`src/rtl/mw_load_stage_pkg.sv`:
```
// Shared instruction-ID encodings plus the small set of types used by the
// M->W load stage and its load extender.

`ifndef MW_INSTR_DEFS_SV
`define MW_INSTR_DEFS_SV
`define ID_NOP  11'd0
`define ID_LW   11'd1
`define ID_LB   11'd2
`define ID_LBU  11'd3
`define ID_LH   11'd4
`define ID_LHU  11'd5
`define ID_ADDU 11'd6
`define ID_SW   11'd7
`endif

package mw_load_stage_pkg;

  // Only the low two address bits survive into W; they pick the byte/half lane.
  localparam int OFF_W = 2;
  typedef logic [OFF_W-1:0] off_t;

  // How the raw memory word is turned into a register value.
  typedef enum logic [1:0] {
    EXT_NONE,
    EXT_WORD,
    EXT_BYTE,
    EXT_HALF
  } ext_kind_e;

  // True for every instruction whose write-back value comes from memory.
  function automatic logic is_load_id(input logic [31:0] id);
    return (id == 32'(`ID_LW))  || (id == 32'(`ID_LB)) || (id == 32'(`ID_LBU)) ||
           (id == 32'(`ID_LH))  || (id == 32'(`ID_LHU));
  endfunction

endpackage

```
`src/rtl/mw_load_stage_extender.sv`:
```
// Combinational load extender: selects the addressed byte/half of a word,
// sign- or zero-extends it, and flags misaligned word/half loads.

module load_extender
  import mw_load_stage_pkg::*;
#(
  parameter int ID_W = 11
) (
  input  logic [31:0]     word,
  input  off_t            off,
  input  logic [ID_W-1:0] id,
  output logic [31:0]     data,
  output logic            misalign
);

  localparam int BYTE_W = 8;
  localparam int HALF_W = 16;

  ext_kind_e         kind;
  logic              sign_ext;
  logic [BYTE_W-1:0] sel_byte;
  logic [HALF_W-1:0] sel_half;

  // Decode the instruction into an extension kind and signedness.
  always_comb begin
    kind     = EXT_NONE;
    sign_ext = 1'b0;
    case (id)
      ID_W'(`ID_LW):  kind = EXT_WORD;
      ID_W'(`ID_LB):  begin kind = EXT_BYTE; sign_ext = 1'b1; end
      ID_W'(`ID_LBU): kind = EXT_BYTE;
      ID_W'(`ID_LH):  begin kind = EXT_HALF; sign_ext = 1'b1; end
      ID_W'(`ID_LHU): kind = EXT_HALF;
      default:        kind = EXT_NONE;
    endcase
  end

  // Pick the addressed lane, extend it, and check natural alignment.
  always_comb begin
    sel_byte = word[{off, 3'b000} +: BYTE_W];
    sel_half = word[{off[1], 4'b0000} +: HALF_W];
    data     = 32'h0;
    misalign = 1'b0;
    case (kind)
      EXT_WORD: begin
        data     = word;
        misalign = (off != 2'b00);
      end
      EXT_BYTE: data = {{(32-BYTE_W){sign_ext & sel_byte[BYTE_W-1]}}, sel_byte};
      EXT_HALF: begin
        data     = {{(32-HALF_W){sign_ext & sel_half[HALF_W-1]}}, sel_half};
        misalign = off[0];
      end
      default:  data = 32'h0;
    endcase
  end

endmodule

```
`src/rtl/mw_load_stage.sv`:
```
// M->W pipeline register with the W-stage load extender. Registers the raw
// memory word and M-stage bookkeeping, then builds the write-back value.

module mw_load_stage
  import mw_load_stage_pkg::*;
#(
  parameter int          ID_W     = 11,
  parameter logic [31:0] RESET_PC = 32'h0
) (
  input  logic            clk,
  input  logic            reset,
  input  logic            intReq,
  input  logic            hold,
  input  logic            M_valid,
  input  logic [31:0]     M_PC,
  input  logic [ID_W-1:0] M_instructionID,
  input  logic [31:0]     M_addr,
  input  logic [31:0]     M_memWord,
  input  logic [31:0]     M_aluResult,
  input  logic [4:0]      M_regWriteAddr,
  output logic            W_valid,
  output logic [31:0]     W_PC,
  output logic [ID_W-1:0] W_instructionID,
  output logic            W_regWriteEn,
  output logic [4:0]      W_regWriteAddr,
  output logic [31:0]     W_regWriteData,
  output logic            W_loadMisalign
);

  logic [31:0] w_word;
  off_t        w_off;
  logic [31:0] w_alu;
  logic [31:0] ext_data;
  logic        ext_misalign;
  logic        unused_addr_hi;

  assign unused_addr_hi = ^M_addr[31:OFF_W];

  // Pipeline register: hold freezes everything, intReq injects a bubble,
  // otherwise capture M (an invalid M instruction becomes a bubble).
  always_ff @(posedge clk or negedge reset) begin
    if (!reset) begin
      W_valid         <= 1'b0;
      W_PC            <= RESET_PC;
      W_instructionID <= '0;
      W_regWriteAddr  <= 5'd0;
      w_word          <= 32'h0;
      w_off           <= '0;
      w_alu           <= 32'h0;
    end else if (hold) begin
      W_valid <= W_valid;
    end else if (intReq || !M_valid) begin
      W_valid         <= 1'b0;
      W_PC            <= RESET_PC;
      W_instructionID <= '0;
      W_regWriteAddr  <= 5'd0;
    end else begin
      W_valid         <= 1'b1;
      W_PC            <= M_PC;
      W_instructionID <= M_instructionID;
      W_regWriteAddr  <= M_regWriteAddr;
      w_word          <= M_memWord;
      w_off           <= M_addr[OFF_W-1:0];
      w_alu           <= M_aluResult;
    end
  end

  load_extender #(.ID_W(ID_W)) u_ext (
    .word     (w_word),
    .off      (w_off),
    .id       (W_instructionID),
    .data     (ext_data),
    .misalign (ext_misalign)
  );

  // Write-back value is zeroed whenever nothing is written so forwarding sees a clean 0.
  always_comb begin
    W_regWriteEn   = W_valid && (W_regWriteAddr != 5'd0);
    W_regWriteData = 32'h0;
    if (W_regWriteEn) begin
      W_regWriteData = is_load_id(32'(W_instructionID)) ? ext_data : w_alu;
    end
    W_loadMisalign = ext_misalign;
  end

endmodule

```
`config.mk`:
```
export PLATFORM = ihp-sg13g2
export DESIGN_NAME = mw_load_stage
export DESIGN_NICKNAME = d
export VERILOG_FILES = /design/src/rtl/mw_load_stage_pkg.sv /design/src/rtl/mw_load_stage_extender.sv /design/src/rtl/mw_load_stage.sv
export SDC_FILE = /design/constraint.sdc
export NUM_CORES = 1
export LEC_CHECK = 0
export ABC_AREA = 1
export BUFFER_PORTS_ARGS = -buffer_cell sg13g2_buf_2
export CAP_MARGIN = 20
export CORE_ASPECT_RATIO = 0.9
export CORE_MARGIN = 22
export CORE_UTILIZATION = 39
export DETAILED_ROUTE_END_ITERATION = 8
export PLACE_DENSITY = 0.66
export SYNTH_ARGS = -nofsm -noshare
export SYNTH_HDL_FRONTEND = slang
export SYNTH_SLANG_ARGS = --single-unit
```
`constraint.sdc`:
```
create_clock -name clk -period 1.1 [get_ports clk]
set_input_delay 0.11 -clock clk [delete_from_list [all_inputs] [get_ports clk]]
set_output_delay 0.11 -clock clk [all_outputs]
set_load 0.01 [all_outputs]
```
==> impl_metrics.ini, run 1 <==
[finish]
diodes = 0
drive_gt1_frac = 0.348
syn_to_final_growth_pct = 59.7
stdcell_area_um2 = 17300
post-route-util = 0.637
stdcell_count = 1156
final_nets = 1294

[clock_network]
path_clk_slew_ns = 0.02
cts.sinks = 115
cts_buffers = 49
clockBufferDepth = 3
cts_tree = built
cts_root_buffer = buf_8
clk_latency_ns = 0.37
htreeDepth = 5

[placed_design]
dpl.cell_count = 968
dpl_cell_area_um2 = 13500
hpwlAfterDp_um = 22200
routabilityCongestion = 0.616
io_buffers = 201

[yosys]
syn_inst = 671
ys_types = 27
netlist.area_leader.share = 0.519
synth_seq_cells = 115
ys.flop_type = dfrbpq_1
synthTopCellsByCount = dfrbpq_1 (115), nand2_1 (110), nor2_1 (70)
yosysMostFrequentCell = dfrbpq_1
synth_warnings = 1
avgSynthCellArea_um2 = 16.2
synth_area_um2 = 10900
seq_area_frac_synth = 0.519
synth_area_leaders = dfrbpq_1 (52%), mux2_1 (8.0%), nand2_1 (7.3%), o21ai_1 (4.9%), nor2_1 (4.7%)
synth_top_cell_by_area = dfrbpq_1
synthesis.nets = 820

[drt]
via_per_inst = 5.27
drc = 0
postRouteAntennaNets = 0
detail_route.wl_per_cell_um = 27.2
firstDrtPassIters = 4
drtIter0Drc = 277
via_count = 6090
totalWireLength_um = 31500

[status]
status = finished, violations left
violations = max-fanout violations, negative setup slack

[timing]
max_freq_mhz = 618
min_period_ns = 1.62
hold_violations = 0
worst_pin_slew_ns = 0.239
maxSlewHeadroom = 0.905
setup_violations = 34
slew_violations = 0
finalCritPeriodShare = 1.47
fin_hold_ws_ns = 0.0959
drv_fanout = 1
finalClockSkew_ns = 0
setup_ws_ns = -0.518
rsz0062_at_grt = true

[floorplan]
core_um2 = 27200
die_w_um = 220
dieArea_um2 = 44500
rows = 41
io_pins = 232
taps = 0
die_y_um = 202
initial_utilization = 0.399

[power]
leakagePower_nw = 799
vdd_drop_max_mv = 12.4
power.density_nw_per_um2 = 838
p_total_mw = 14.5

[global_route]
grt_max_degree = 17
grt_pass1_vias = 6462
overflow = 0
grt_usage = 0.0937
antenna_found_initial = 0
grt_pass1_wl_um = 46800

[worst_setup_path]
end_kind = primary output
path_max_fanout = 8
path_cells = inv_2 > nand2_1 > o21ai_1 > nand3_1 > inv_1 > nor2_2 > nor2b_2 > buf_8 > buf_16 > nor2_2 > nor2b_2 > buf_2
start_kind = flop
crit_family = simple AND/OR/NAND/NOR gates
max_stage_delay_ns = 0.21
path_buf_inv = 5
slowest_stage = dfrbpq_1
critPathKind = flop to primary output
cp_data_required_time_ns = 0.99
cp.arrival_ns = 1.51

[hold_path]
hold_class = input port to flop

[flow_run]
cap_violations = 0
## worst min-delay path, delay by kind of cell
family / cells / cell delay, ns
buffers and inverters: 2 / 0.21
AOI/OAI and AO/OA: 1 / 0.04
and+or+nand+nor: 1 / 0.07
## cell usage in the layout (no fill, tap or decap), types with 41 or more instances in the layout
| master | synthesis | final |
|---|---|---|
| nand2_1 | 110 | 104 |
| o21ai_1 | 59 | 59 |
| mux2_1 | 48 | 48 |
| buf_1 | 9 | 94 |
| inv_1 | 67 | 79 |
| nor2_1 | 70 | 60 |
| dfrbpq_1 | 115 | 104 |
| nand3_1 | 41 | 41 |
| dlygate4sd3_1 | 0 | 115 |
| buf_2 | 21 | 221 |
| buf_8 | 8 | 51 |
## final timing paths
path	start	endpoint	slack [ns]	depth (start not counted)
max in group asynchronous	reset	W_PC[28]	0.25	4
min reg2reg	W_PC[24]	W_PC[24]	0.29	2
max reg2reg	W_instructionID[1]	W_instructionID[1]	0.51	4
min	hold	W_PC[19]	0.1	4
min in group asynchronous	reset	w_off[0]	0.39	2
max	w_off[1]	W_regWriteData[28]	-0.52	12
## final cells by class
cell class | count | area [µm²]
inverters | 72 | 421
clock inverters | 13 | 70.8
flip-flops and latches | 115 | 5650
clock buffers | 49 | 1500
repair buffers | 464 | 5310
fillers | 1306 | 9880
multi-input cells | 443 | 4390
## per-stage QoR
step                      setup TNS [ns]  worst slack, ns
after global placement             -3.35           -0.141
final                             -15.33           -0.518
after floorplan                  -0.0940         -0.00797
after detailed placement           -4.09           -0.155
after global routing              -19.86           -0.635
after CTS                         -15.98           -0.520
## power breakdown
group	switching, mW	internal, mW
registers	0.213	6.27
clock network	1.71	4.34
logic	0.925	1.09
total	2.84	11.7
## state kept, by name, summed over array words and instances (netlist names)
signal           cells
w_off                2
W_PC                32
W_valid              1
w_word              32
W_instructionID     11
w_alu               32
W_regWriteAddr       5
## routing by layer
metal   share of wire  routed length [µm]  track usage
Metal2           0.51               16200        0.221
Metal3           0.46               14500        0.158
Metal4          0.024                 754      0.00246
Metal5              0                   0            0
## cells by family (layout without fill, tap and decap cells)
family,Yosys count,in the layout,synth area share
muxes,48,48,0.0802
AOI/OAI and AO/OA,102,102,0.0868
buffers and inverters,113,598,0.0860
and+or+nand+nor,293,293,0.228
DFF,115,115,0.519
## timing repair
action	CTS	global route
setup buffers	8	3
endpoints found under the setup margin	34	34
pin swaps	14	6
hold buffers	115	0
resized for setup	42	8
endpoints found under the hold margin	115	0
Note: power is estimated with default switching activity, not from simulation.
==> inputs of run 2 (changes only) <==
--- a/config.mk
+++ b/config.mk
@@ -5,14 +5,13 @@
 export SDC_FILE = /design/constraint.sdc
 export NUM_CORES = 1
 export LEC_CHECK = 0
-export ABC_AREA = 1
 export BUFFER_PORTS_ARGS = -buffer_cell sg13g2_buf_2
 export CAP_MARGIN = 20
 export CORE_ASPECT_RATIO = 0.9
 export CORE_MARGIN = 22
 export CORE_UTILIZATION = 39
 export DETAILED_ROUTE_END_ITERATION = 8
-export PLACE_DENSITY = 0.66
+export PLACE_DENSITY = 0.68
 export SYNTH_ARGS = -nofsm -noshare
 export SYNTH_HDL_FRONTEND = slang
 export SYNTH_SLANG_ARGS = --single-unit
==> run 2 against run 1 <==
Compared with the run above: the flow still finishes with violations (max-fanout violations, negative setup slack); first-iteration DRC count rose by 38%; combinational power fell by 8%; critical path depth fell by 4; global-route usage rose by 0.65 points; worst hold slack got worse by 0.070 ns; wire length fell by 0.66%.
==> impl_metrics.ini, run 2 <==
[power]
p_switching_mw = 2.73
seq_power_share = 0.455
combPwrFrac = 0.129
leakagePower_nw = 718
p_clk_frac = 0.417
vdd_drop_max_mv = 9.73
power.density_nw_per_um2 = 902
p_total_mw = 14.5
intPower_mw = 11.8
p_sw_frac = 0.189

[clock_network]
cts_tree = built
path_clk_slew_ns = 0.02
cts.sinks = 115
cts_buffers = 49
clk_latency_ns = 0.36
clockBufferDepth = 3
cts_root_buffer = buf_8
htreeDepth = 5

[global_route]
antenna_found_initial = 0
grt_usage = 0.100
overflow = 0
grt_pass1_wl_um = 46000
grt_pass1_vias = 5941
grt_max_degree = 17

[worst_setup_path]
r2r_start = w_off[1]
r2r-end = w_off[1]
cp.arrival_ns = 1.52
worstRegToRegCells = 2
path_depth = 8
path_cells = nor4_2 > and2_2 > nand3b_1 > buf_4 > buf_4 > a22oi_1 > o21ai_1 > buf_2
start_kind = flop
path_max_fanout = 7
cp_data_required_time_ns = 0.99
slowest_stage = dfrbpq_2
crit_family = simple AND/OR/NAND/NOR gates
end_kind = primary output
endpoint = W_regWriteData[22]
r2r_slack_ns = 0.37
worstSetupStartpoint = W_instructionID[5]
critPathKind = flop to primary output
max_stage_delay_ns = 0.18
path_buf_inv = 3
crit_top_cell = buf_4

[yosys]
synth_seq_cells = 115
synth_area_um2 = 9890
synthesis.nets = 625
synth_top_cell_by_area = dfrbpq_1
seq_area_frac_synth = 0.570
yosysMostFrequentCell = dfrbpq_1
synthTopCellsByCount = dfrbpq_1 (115), a22oi_1 (83), mux2_1 (81)
ys.flop_type = dfrbpq_1
synth_area_leaders = dfrbpq_1 (57%), mux2_1 (15%), a22oi_1 (9.1%), inv_1 (2.9%), buf_8 (2.4%)
syn_inst = 476
avgSynthCellArea_um2 = 20.8
ys_types = 30
netlist.area_leader.share = 0.570
synth_warnings = 1

[finish]
diodes = 0
drive_gt1_frac = 0.337
post-route-util = 0.650
nFillCells = 1099
stdcell_area_um2 = 16100
mostFrequentLayoutCells = buf_2 (217), dlygate4sd3_1 (114), dfrbpq_1 (109)
final_nets = 1083
layout_commonest_cell = buf_2
syn_to_final_growth_pct = 62.4
reg.largest.list = W_PC: 32 flops, w_alu: 32 flops, w_word: 32 flops

[drt]
metal4_length_um = 1550
via_per_inst = 5.98
wl_metal3_um = 14000
top_layer = Metal5
via_count = 5647
totalWireLength_um = 31200
drc = 0
drtIter0Drc = 381
postRouteAntennaNets = 0
firstDrtPassIters = 5
detail_route.wl_per_cell_um = 33.1
wl_metal2_um = 15700

[placed_design]
routabilityCongestion = 0.628
hpwlAfterDp_um = 21500
io_buffers = 201
dpl_cell_area_um2 = 12400
pre_cts_ws_ns = -0.155

[timing]
slew_violations = 0
max_freq_mhz = 615
maxSlewHeadroom = 0.896
min_period_ns = 1.63
worst_pin_slew_ns = 0.261
setup_ws_ns = -0.525
finalClockSkew_ns = 0
drv_fanout = 1
rsz0062_at_grt = true
setup_violations = 34
finalCritPeriodShare = 1.48
hold_violations = 0

[status]
status = finished, violations left
violations = max-fanout violations, negative setup slack

[floorplan]
die_y_um = 195
io_pins = 232
core_um2 = 24700
die_w_um = 212
taps = 0
dieArea_um2 = 41300
rows = 39
initial_utilization = 0.400

[hold_path]
hold_class = input port to asynchronous set/reset pin

[flow_run]
cap_violations = 0
-- run 2: stage by stage --
stage          setup TNS (ns)  cells  hold WS [ns]
2_1_floorplan          -0.748    476         0.206
3_3_place_gp            -3.47    761         0.277
3_5_place_dp            -3.82    761         0.279
4_1_cts                -16.43    944       0.00852
5_1_grt                -20.92    945        0.0118
6_report               -15.70    945        0.0257
-- run 2: final cells by class --
cell class	instances	area, µm²	share of cell area
Sequential cell	115	5640	0.351
Inverter	52	296	0.0184
Multi-Input combinational cell	266	3450	0.215
Clock inverter	13	70.8	0.00441
Timing Repair Buffer	450	5090	0.317
Clock buffer	49	1500	0.0937
-- run 2: worst register-to-register path, stage by stage (launching register included) --
cell	delay, ns
dfrbpq_1	0.26
buf_1	0.21
mux2_1	0.14
-- run 2: cell families (layout without fill, tap and decap cells) --
logic type,after synthesis,count (layout),synth area share
buf+inv,95,564,0.0859
flops,115,115,0.570
compound gates,122,122,0.131
mux,82,82,0.153
simple gates,62,62,0.0602
-- run 2: how the worst min path moves through the flow --
stage | from | to | slack (ns) | cells after the start
final | reset | w_off[0] | 0.03 | 1
after CTS | reset | w_off[0] | 0.009 | 1
after global routing | reset | w_off[0] | 0.01 | 1
after floorplan | reset | W_PC[0] | 0.21 | 0
after global placement | M_addr[0] | w_off[0] | 0.28 | 3
after detailed placement | M_addr[0] | w_off[0] | 0.28 | 3
-- run 2: per-layer routing --
layer,GRT usage,up-vias
Metal4,0.00638,3
Metal1,-,2741
Metal5,0,-
Metal3,0.158,237
Metal2,0.246,2666
-- run 2: power by group through the flow --
stage | Clock (mW) | Sequential (mW) | Combinational [mW]
detailed placement | 0 | 6.62 | 1.51
CTS | 6.08 | 6.59 | 1.80
global placement | 0 | 6.60 | 1.48
floorplan | 0 | 6.53 | 0.895
global route | 6.30 | 6.63 | 2.00
finish | 6.04 | 6.59 | 1.86
-- run 2: repair_timing --
action	CTS	global route
hold buffers	114	0
pin swaps	21	6
resized for setup	16	11
setup endpoints to repair	34	34
gates cloned	0	0
hold endpoints to repair	114	0
setup buffers	7	3
==> inputs of run 3 (changes only) <==
--- a/config.mk
+++ b/config.mk
@@ -7,11 +7,11 @@
 export LEC_CHECK = 0
 export BUFFER_PORTS_ARGS = -buffer_cell sg13g2_buf_2
 export CAP_MARGIN = 20
-export CORE_ASPECT_RATIO = 0.9
 export CORE_MARGIN = 22
 export CORE_UTILIZATION = 39
 export DETAILED_ROUTE_END_ITERATION = 8
-export PLACE_DENSITY = 0.68
+export GPL_ROUTABILITY_DRIVEN = 0
+export PLACE_DENSITY = 0.65
 export SYNTH_ARGS = -nofsm -noshare
 export SYNTH_HDL_FRONTEND = slang
 export SYNTH_SLANG_ARGS = --single-unit
==> constraint.sdc (replaced) <==
create_clock -name clk -period 1.75 [get_ports clk]
set_input_delay 0.175 -clock clk [delete_from_list [all_inputs] [get_ports clk]]
set_output_delay 0.175 -clock clk [all_outputs]
set_load 0.01 [all_outputs]
==> run 3 against run 2 <==
Compared with the run above: the run still ends with max-fanout violations, negative setup slack unresolved; final area decreased by 4.3%; final cell count is 4.8% lower; worst hold slack worse by 0.0050 ns; sequential power decreased by 37%; wire length shrank 8.7%; via count shrank 6.3%; global-route usage decreased by 0.95 points; power is 38% lower; critical path type unchanged; largest cell class unchanged.
==> impl_metrics.ini, run 3 (same netlist as run 2, synthesis figures left out) <==
[flow_run]
cap_violations = 0

[floorplan]
core_um2 = 24600
taps = 0
dieArea_um2 = 41300
rows = 41
io_pins = 232
die_y_um = 203
initial_utilization = 0.402
die_w_um = 203

[timing]
rsz0062_at_grt = true
drv_fanout = 1
slew_violations = 0
finalCritPeriodShare = 1.02
worst_pin_slew_ns = 0.331
min_period_ns = 1.78
hold_violations = 0
finalClockSkew_ns = 0
setup_ws_ns = -0.0303
max_freq_mhz = 562
maxSlewHeadroom = 0.868
setup_violations = 4
fin_hold_ws_ns = 0.0207

[power]
power.density_nw_per_um2 = 585
leakagePower_nw = 736
vdd_drop_max_mv = 7.73

[worst_setup_path]
path_depth = 8
r2r-end = w_off[1]
cp.arrival_ns = 1.61
endpoint = W_regWriteData[31]
worstSetupStartpoint = W_instructionID[7]
r2r_slack_ns = 0.98
slowest_stage = dfrbpq_2
path_max_fanout = 6
cp_data_required_time_ns = 1.57
critPathKind = flop to primary output
crit_family = simple AND/OR/NAND/NOR gates
start_kind = flop
max_stage_delay_ns = 0.18
worstRegToRegCells = 2
path_cells = nor4_2 > and2_2 > nand3b_1 > buf_8 > buf_4 > a22oi_1 > o21ai_1 > buf_2
path_buf_inv = 3
end_kind = primary output
r2r_start = w_off[1]

[drt]
totalWireLength_um = 28500
drtIter0Drc = 307
via_count = 5292
via_per_inst = 5.88
drc = 0
postRouteAntennaNets = 0
detail_route.wl_per_cell_um = 31.7
firstDrtPassIters = 5

[placed_design]
io_buffers = 201
hpwlAfterDp_um = 20700
dpl.cell_count = 711

[finish]
diodes = 0
syn_to_final_growth_pct = 55.4
stdcell_count = 900
layout_commonest_cell = buf_2
final_nets = 1038
reg.largest.list = W_PC: 32 flops, w_alu: 32 flops, w_word: 32 flops
mostFrequentLayoutCells = buf_2 (215), dfrbpq_1 (112), dlygate4sd3_1 (107)
nFillCells = 1159
drive_gt1_frac = 0.327

[global_route]
grt_pass1_vias = 5554
grtUsagemetal4 = 0.00256
grt_max_degree = 17
grt.busiest_layer = Metal2
use_metal2 = 0.219
grt_pass1_wl_um = 41800
antenna_found_initial = 0
overflow = 0
grt_usage = 0.0908
grt.metal3_usage = 0.149

[hold_path]
hold_class = input port to flop

[status]
status = finished, violations left
violations = max-fanout violations, negative setup slack

[clock_network]
clk_latency_ns = 0.36
htreeDepth = 5
cts_tree = built
path_clk_slew_ns = 0.02
cts_buffers = 49
clockBufferDepth = 3
cts_root_buffer = buf_8
cts.sinks = 115
==> run 3: cell count changes in the layout (fill, tap and decap cells not counted), sizes merged <==
cell         previous run  this run
buf                   385       347
dlygate4sd3           114       107
==> run 3: worst min-delay path by stage <==
stage | start | end | depth (start not counted)
floorplan | reset | W_PC[0] | 0
global placement | w_alu[15] | w_alu[15] | 1
detailed placement | w_alu[10] | w_alu[10] | 1
CTS | M_memWord[4] | w_word[4] | 2
global route | M_memWord[9] | w_word[9] | 2
finish | M_memWord[12] | w_word[12] | 2
==> run 3: through the flow <==
step                      instance area (µm²)  setup TNS [ns]   util  power [mW]  setup WS, ns
after floorplan                          9890               0      -        4.66         0.508
after global placement                  11700               0  0.477        4.98         0.239
after detailed placement                11700               0  0.477        5.00         0.212
after CTS                               15100          -0.737  0.613        8.97       -0.0466
after global routing                    15400           -3.02  0.624        9.28        -0.136
final                                   15400         -0.0595  0.624        9.00       -0.0303
==> run 3: per-layer routing <==
metal   wire [µm]  share of wire  up-vias
Metal1          -              -     2648
Metal2      14600           0.51     2485
Metal3      13000           0.46      159
Metal4        895          0.031        0
Metal5          0              0        -
==> run 3: area by class of cell <==
cell class | count | area, µm² | share of cell area
clock buffer | 49 | 1500 | 0.0979
clock inverter | 13 | 70.8 | 0.00460
inverter | 52 | 283 | 0.0184
multi-input combinational | 266 | 3440 | 0.224
sequential | 115 | 5640 | 0.367
timing repair buffer | 405 | 4430 | 0.288
==> run 3: repair_timing <==
action,CTS,global route
hold buffers,100,7
endpoints found under the setup margin,32,34
pin swaps,23,27
resized for setup,21,14
setup buffers,9,11
hold endpoints to repair,100,7
==> run 3: worst reg2reg max path, stage by stage, from the launching register on <==
cell	delay, ns
dfrbpq_1	0.29
buf_1	0.23
mux2_1	0.14
==> run 3: power breakdown <==
group | total [mW] | internal (mW) | switching, mW
clock | 3.79 | 2.73 | 1.06
combinational | 1.06 | 0.632 | 0.429
sequential | 4.15 | 3.97 | 0.177
